--- config.mk ---
export PLATFORM = asap7
export DESIGN_NAME = bram_bist
export DESIGN_NICKNAME = d
export VERILOG_FILES = /design/src/rtl/bram_bist_pkg.sv /design/src/rtl/bram_bist_checker.sv /design/src/rtl/bram_bist.sv
export SDC_FILE = /design/constraint.sdc
export NUM_CORES = 1
export LEC_CHECK = 0
export BUFFER_PORTS_ARGS = -buffer_cell BUFx2_ASAP7_75t_R
export CORE_AREA = 2.5 2.5 11.8 12
export CORNER = TC
export CTS_CLUSTER_SIZE = 14
export DETAILED_ROUTE_END_ITERATION = 8
export DIE_AREA = 0 0 14.3 14.5
export GPL_ROUTABILITY_DRIVEN = 1
export GPL_TIMING_DRIVEN = 0
export PLACE_DENSITY = 0.78
export SLEW_MARGIN = 20
export SYNTH_ARGS = -nofsm -noshare
export SYNTH_HDL_FRONTEND = slang
export SYNTH_SLANG_ARGS = --single-unit
--- constraint.sdc ---
# times in ps, capacitances in fF
create_clock -name i_clk -period 250 [get_ports i_clk]
set_input_delay 37.5 -clock i_clk [delete_from_list [all_inputs] [get_ports i_clk]]
set_output_delay 37.5 -clock i_clk [all_outputs]
set_load 0.5 [all_outputs]
--- src/rtl/bram_bist_pkg.sv ---
// Shared definitions for the block-RAM self-test initiator.
// Contents: the FSM state encoding and the test-pattern function P(a, seed, pass).
// The pattern is computed at 32 bits; callers size-cast it to their word width.
package bram_bist_pkg;

  typedef enum logic [2:0] {
    ST_IDLE,
    ST_WR,
    ST_RD,
    ST_DRAIN,
    ST_DONE
  } state_t;

  localparam int PAT_W = 32;

  // Pass 0 stores addr ^ seed and pass 1 stores its complement, so every cell
  // is exercised at both polarities. The caller zero-extends addr and seed to
  // PAT_W and truncates the result, which gives a[DW-1:0] ^ SEED.
  function automatic logic [PAT_W-1:0] bist_pattern(input logic [PAT_W-1:0] addr,
                                                    input logic [PAT_W-1:0] seed,
                                                    input logic             pass);
    logic [PAT_W-1:0] p;
    p = addr ^ seed;
    return pass ? ~p : p;
  endfunction

endpackage

--- src/rtl/bram_bist_checker.sv ---
// Read-back checker. It delays the expected word, address and valid to line up with RAM read data.
// Ports: i_cmp_vld/i_exp_dat/i_cmp_addr describe a read issued this cycle; i_mem_dout is RAM data;
//        o_fail/o_fail_addr/o_err_count hold the sticky result; i_clear zeroes the result.
module bram_bist_checker
  import bram_bist_pkg::*;
#(
  parameter int DATA_WIDTH = 4,
  parameter int ADDR_WIDTH = 14,
  parameter int SYNC_READ  = 1,
  parameter int ERR_WIDTH  = 8
) (
  input  logic                  i_clk,
  input  logic                  i_rst,
  input  logic                  i_clear,
  input  logic                  i_cmp_vld,
  input  logic [DATA_WIDTH-1:0] i_exp_dat,
  input  logic [ADDR_WIDTH-1:0] i_cmp_addr,
  input  logic [DATA_WIDTH-1:0] i_mem_dout,
  output logic                  o_fail,
  output logic [ADDR_WIDTH-1:0] o_fail_addr,
  output logic [ERR_WIDTH-1:0]  o_err_count
);

  logic                  w_vld;
  logic [DATA_WIDTH-1:0] w_exp;
  logic [ADDR_WIDTH-1:0] w_addr;
  logic                  w_mismatch;

  logic                  r_fail;
  logic [ADDR_WIDTH-1:0] r_fail_addr;
  logic [ERR_WIDTH-1:0]  r_err_count;

  // A registered-DOUT RAM returns data one cycle after the address is
  // presented, so the expected word and address travel through one stage.
  generate
    if (SYNC_READ != 0) begin : g_dly
      logic                  r_vld;
      logic [DATA_WIDTH-1:0] r_exp;
      logic [ADDR_WIDTH-1:0] r_addr;

      always_ff @(posedge i_clk) begin
        if (i_rst) begin
          r_vld  <= 1'b0;
          r_exp  <= '0;
          r_addr <= '0;
        end else begin
          r_vld  <= i_cmp_vld;
          r_exp  <= i_exp_dat;
          r_addr <= i_cmp_addr;
        end
      end

      assign w_vld  = r_vld;
      assign w_exp  = r_exp;
      assign w_addr = r_addr;
    end else begin : g_nodly
      assign w_vld  = i_cmp_vld;
      assign w_exp  = i_exp_dat;
      assign w_addr = i_cmp_addr;
    end
  endgenerate

  assign w_mismatch = w_vld && (i_mem_dout != w_exp);

  always_ff @(posedge i_clk) begin
    if (i_rst || i_clear) begin
      r_fail      <= 1'b0;
      r_fail_addr <= '0;
      r_err_count <= '0;
    end else if (w_mismatch) begin
      if (r_err_count != '1) begin
        r_err_count <= r_err_count + ERR_WIDTH'(1);
      end
      // Only the first failing address is kept; later ones just count.
      if (!r_fail) begin
        r_fail      <= 1'b1;
        r_fail_addr <= w_addr;
      end
    end
  end

  assign o_fail      = r_fail;
  assign o_fail_addr = r_fail_addr;
  assign o_err_count = r_err_count;

endmodule

--- src/rtl/bram_bist.sv ---
// Built-in self-test for one block RAM. It runs two write/read-back passes (pattern, then complement).
// Ports: i_start launches a test; o_mem_* drive the RAM and i_mem_dout is read back;
//        o_busy/o_done give status and o_fail/o_fail_addr/o_err_count give the result.
module bram_bist
  import bram_bist_pkg::*;
#(
  parameter int                    DATA_WIDTH = 4,
  parameter int                    ADDR_WIDTH = 14,
  parameter int                    SYNC_READ  = 1,
  parameter logic [DATA_WIDTH-1:0] SEED       = 4'h5,
  parameter int                    ERR_WIDTH  = 8
) (
  input  logic                  i_clk,
  input  logic                  i_rst,
  input  logic                  i_start,
  output logic                  o_mem_we,
  output logic [ADDR_WIDTH-1:0] o_mem_addr,
  output logic [DATA_WIDTH-1:0] o_mem_din,
  input  logic [DATA_WIDTH-1:0] i_mem_dout,
  output logic                  o_busy,
  output logic                  o_done,
  output logic                  o_fail,
  output logic [ADDR_WIDTH-1:0] o_fail_addr,
  output logic [ERR_WIDTH-1:0]  o_err_count
);

  state_t                r_state;
  state_t                w_state_nxt;
  logic [ADDR_WIDTH-1:0] r_addr;
  logic [ADDR_WIDTH-1:0] w_addr_nxt;
  logic                  r_pass;
  logic                  w_pass_nxt;
  logic                  w_start_ok;
  logic                  w_last;
  logic                  r_mem_we;
  logic [DATA_WIDTH-1:0] r_mem_din;
  logic [DATA_WIDTH-1:0] w_din_nxt;
  logic [DATA_WIDTH-1:0] w_exp_cur;

  assign w_last = (r_addr == '1);

  always_comb begin
    w_state_nxt = r_state;
    w_addr_nxt  = r_addr;
    w_pass_nxt  = r_pass;
    w_start_ok  = 1'b0;
    unique case (r_state)
      ST_IDLE, ST_DONE: begin
        if (i_start) begin
          w_state_nxt = ST_WR;
          w_addr_nxt  = '0;
          w_pass_nxt  = 1'b0;
          w_start_ok  = 1'b1;
        end
      end
      ST_WR: begin
        w_addr_nxt = r_addr + ADDR_WIDTH'(1);
        if (w_last) begin
          w_state_nxt = ST_RD;
          w_addr_nxt  = '0;
        end
      end
      ST_RD: begin
        w_addr_nxt = r_addr + ADDR_WIDTH'(1);
        if (w_last) begin
          w_addr_nxt = '0;
          // A combinational-read RAM has no outstanding data, so it skips DRAIN.
          if (SYNC_READ != 0) begin
            w_state_nxt = ST_DRAIN;
          end else if (!r_pass) begin
            w_state_nxt = ST_WR;
            w_pass_nxt  = 1'b1;
          end else begin
            w_state_nxt = ST_DONE;
          end
        end
      end
      ST_DRAIN: begin
        if (!r_pass) begin
          w_state_nxt = ST_WR;
          w_pass_nxt  = 1'b1;
        end else begin
          w_state_nxt = ST_DONE;
        end
      end
      default: begin
        w_state_nxt = ST_IDLE;
      end
    endcase
  end

  // RAM-side outputs are computed from the next state, so they are registered
  // and line up with the state they belong to.
  assign w_din_nxt = (w_state_nxt == ST_WR) ?
                     DATA_WIDTH'(bist_pattern(32'(w_addr_nxt), 32'(SEED), w_pass_nxt)) : '0;
  assign w_exp_cur = DATA_WIDTH'(bist_pattern(32'(r_addr), 32'(SEED), r_pass));

  always_ff @(posedge i_clk) begin
    if (i_rst) begin
      r_state   <= ST_IDLE;
      r_addr    <= '0;
      r_pass    <= 1'b0;
      r_mem_we  <= 1'b0;
      r_mem_din <= '0;
    end else begin
      r_state   <= w_state_nxt;
      r_addr    <= w_addr_nxt;
      r_pass    <= w_pass_nxt;
      r_mem_we  <= (w_state_nxt == ST_WR);
      r_mem_din <= w_din_nxt;
    end
  end

  bram_bist_checker #(
    .DATA_WIDTH (DATA_WIDTH),
    .ADDR_WIDTH (ADDR_WIDTH),
    .SYNC_READ  (SYNC_READ),
    .ERR_WIDTH  (ERR_WIDTH)
  ) u_checker (
    .i_clk       (i_clk),
    .i_rst       (i_rst),
    .i_clear     (w_start_ok),
    .i_cmp_vld   (r_state == ST_RD),
    .i_exp_dat   (w_exp_cur),
    .i_cmp_addr  (r_addr),
    .i_mem_dout  (i_mem_dout),
    .o_fail      (o_fail),
    .o_fail_addr (o_fail_addr),
    .o_err_count (o_err_count)
  );

  assign o_mem_we   = r_mem_we;
  assign o_mem_addr = r_addr;
  assign o_mem_din  = r_mem_din;
  assign o_busy     = (r_state == ST_WR) || (r_state == ST_RD) || (r_state == ST_DRAIN);
  assign o_done     = (r_state == ST_DONE);

endmodule

==> flow_summary.ini <==
[power_and_ir_drop]
cellPowerDensity_nw_per_um2 = 10100
max-vdd-ir-drop_v = 0.00325
p_leak_uw = 0.0559

[critical_path]
critical_path_peak_fanout = 5
critical_path.max_stage_delay_ps = 72
criticalPathCategory = flip-flop to flip-flop
cp_num_cells = 5
startpoint_type = flip-flop
critical_path_buf_inv_count = 0
timing.critical_path.arrival_ps = 318
cpLargestDelayFamily = simple AND/OR/NAND/NOR gates
reg2regPathDepth = 5
critical_path.slowest_cell = DFFHQNx1
critical_path.endpoint_type = flip-flop
worstPathRequired_ps = 310
worstPathCellList = OR5x1 > OR3x1 > AO221x1 > AND2x4 > OA211x2

[place]
place_ws_ps = -40.6
dpl.cell_count = 443
total_of_buffers_placed_on_input_and_output_ports = 49
gp_routability_congestion = 0.504
detailed_place_hpwl_um = 626
placed_cell_area_sq_um = 48.7

[synth]
postSynthCellCount = 326
library_cell_occupying_the_most_area_in_the_post_synthesis_netlist = DFFHQNx1
synth_flop_cell = DFFHQNx1
synth-seq-cells = 65
synthArstFlopShare = 0
post_synth_instance_area_sq_um = 42.9
seq_area_frac_synth = 0.441
synth_area_per_cell_sq_um = 0.132
library_cell_with_the_highest_instance_count_after_synthesis = DFFHQNx1
post_synth_num_cell_types = 33
yosysWarnings = 1
synthTopCellsByArea = DFFHQNx1 (44%), INVx1 (4.9%), NAND2x1 (4.7%)
yosys-top-cells-count = DFFHQNx1 (65), INVx1 (48), NAND2x1 (23), NOR2x1 (23), AO21x1 (17)
synth_nets = 333
synth_top_area_frac = 0.441

[grt]
grt_start_max_net_pins = 12
grt_use_m4 = 0.0258
grt_use_total = 0.0481
first_global_vias = 2699
grt_use_m3 = 0.0942
m2_track_demand_over_resource = 0.100
grt_first_pass_wirelength_um = 1310
globalRoute.busiestLayer = M2
global_route_overflow = 0

[layout]
antenna-diode-count = 0
final_net_count = 429
fill_cells = 433
final_cells = 495
total_non_filler_cell_area_in_the_finished_layout_sq_um = 54.0
area_growth_from_synthesis_to_final_layout_pct = 25.9
drive_above_1_share = 0.431

[worst_hold_path]
min-delay-path-class = input port to flip-flop
holdPathStages = 3

[drt]
via_count = 3081
drtIter0Drc = 53
avgRoutedWirePerCell_um = 1.73
drt_pre_antenna_iters = 3
viasPerCell = 6.22
route.detailed.drc = 0
routed_m4_length_um = 82
route.m3.wl_um = 411
drt.antenna.violating_nets = 0
finalWirelength_um = 854
wirelength_m2_um = 329

[timing]
setup_violation_total_in_the_final_timing_report = 11
fin_setup_tns_ps = -28.1
finalMaxSlewViolations = 0
finalHoldViolCount = 0
setup_ws_ps = -8.18
fin_crit_ps = 258
max_clock_freq_ghz = 3.87
final_min_period_over_clock_period = 1.03
timing.max_slew.rel_slack = 0.792
rsz0062_at_grt = yes
worst_clock_skew_ps = 6.01
worst_slew_pin_slew_ps = 66.7

[outcome]
outcome = complete, but fails checks
violations = negative setup slack

[die]
ioPinCount = 51
design.core.area_sq_um = 84.8
die_w_um = 14.3
core.rowCount = 34
initial_core_util = 0.507
die_area_sq_um = 207
floorplan.die.height_um = 14.5

[clock_network]
tritoncts.num_buffers = 9
clock_sinks = 65
clk-insertion-delay-late_ps = 63
clock-root-buffer = BUFx2
cts.reportedPaths.clkPinSlew_ps = 34
tritoncts = done
clock_path_buffers = 2
cts-htree-levels = 3

[run]
cap_violations = 0
per-stage QoR:
stage	utilization	power (uW)	hold WS (ps)
floorplan	-	361	51.4
global placement	0.575	370	53.1
detailed placement	0.575	370	53.4
CTS	0.617	545	9.74
global route	0.638	559	5.83
finish	0.638	544	11.7
power by group:
group	internal, uW	switching (uW)	leakage (uW)	total, uW
clock network	67.8	112	0.00142	179
logic	24.5	29.6	0.0401	54.1
registers	309	1.49	0.0143	311
total	401	143	0.0559	544
worst register-to-register path: stages, from the launching register on:
cell and delay, ps:
DFFHQNx1 72, OR5x1 54, OR3x1 36, AO221x1 35
AND2x4 24, OA211x2 35
sequential cells by signal, indices dropped and copies added (netlist names):
register	count
u_checker.g_dly.r_vld	1
r_state	3
u_checker.g_dly.r_addr	14
u_checker.o_fail	1
r_pass	1
o_mem_din	4
u_checker.o_fail_addr	14
u_checker.g_dly.r_exp	4
o_mem_we	1
u_checker.o_err_count	8
o_mem_addr	14
per-layer routing:
layer / part of all wire / vias to the layer above
M1: - / 1281
M2: 0.39 / 1617
M3: 0.48 / 146
M4: 0.096 / 37
M5: 0.034 / 0
M6: 0 / 0
M7: 0 / -
cells by family (layout without fill, tap and decap cells):
| logic type | Yosys count | in the layout | share of synthesized area |
|---|---|---|---|
| AO/OA/AOI/OAI | 69 | 69 | 0.183 |
| AND/OR/NAND/NOR | 112 | 112 | 0.243 |
| buffers and inverters | 68 | 169 | 0.0879 |
| XOR/XNOR | 12 | 12 | 0.0448 |
| flip-flops | 65 | 65 | 0.441 |
cells in the final DEF (no fill, tap or decap), types with 2 or more instances in the layout:
cell type / Yosys / final
OR4x1: 10 / 10
XNOR2x2: 5 / 5
NOR2x1: 23 / 23
BUFx2: 15 / 69
OR2x2: 6 / 5
OAI21x1: 7 / 7
INVx1: 48 / 46
XOR2x2: 7 / 7
AND2x4: 1 / 3
AND4x1: 4 / 3
AND2x2: 11 / 9
AND3x1: 10 / 9
OA21x2: 4 / 4
NAND2x2: 0 / 4
INVx2: 0 / 2
AO21x1: 17 / 15
INVx3: 0 / 3
BUFx6f: 2 / 8
OR5x1: 4 / 4
OA211x2: 16 / 16
NAND2x1: 23 / 19
OR3x1: 16 / 16
DFFHQNx1: 65 / 64
AOI21x1: 14 / 14
BUFx3: 2 / 39
AO221x1: 5 / 5
AO21x2: 0 / 2
final timing paths:
kind	startpoint	end	slack, ps
min	i_rst	u_checker.g_dly.r_addr[8]	12
max reg2reg	o_mem_addr[7]	o_mem_din[3]	-8
max	o_mem_addr[7]	o_mem_din[3]	-8
min reg2reg	u_checker.o_fail	u_checker.o_fail	52
area by class of cell:
class                   count  area, sq um  area share
repair buffers             91         7.46       0.138
clock inverters             4        0.321     0.00593
well taps                  68         1.98      0.0367
flip-flops and latches     65         19.0       0.351
inverters                  48         2.13      0.0394
multi-input cells         193         20.8       0.385
clock buffers              12         1.01      0.0186
plain buffers              14         1.34      0.0248
what timing repair did:
action	CTS	global route
pin swaps	11	18
endpoints found under the setup margin	31	33
gates cloned	0	1
resized for setup	12	20
setup buffers	21	18
hold buffers	2	0
endpoints found under the hold margin	3	0
(Power assumes the default switching activity.)
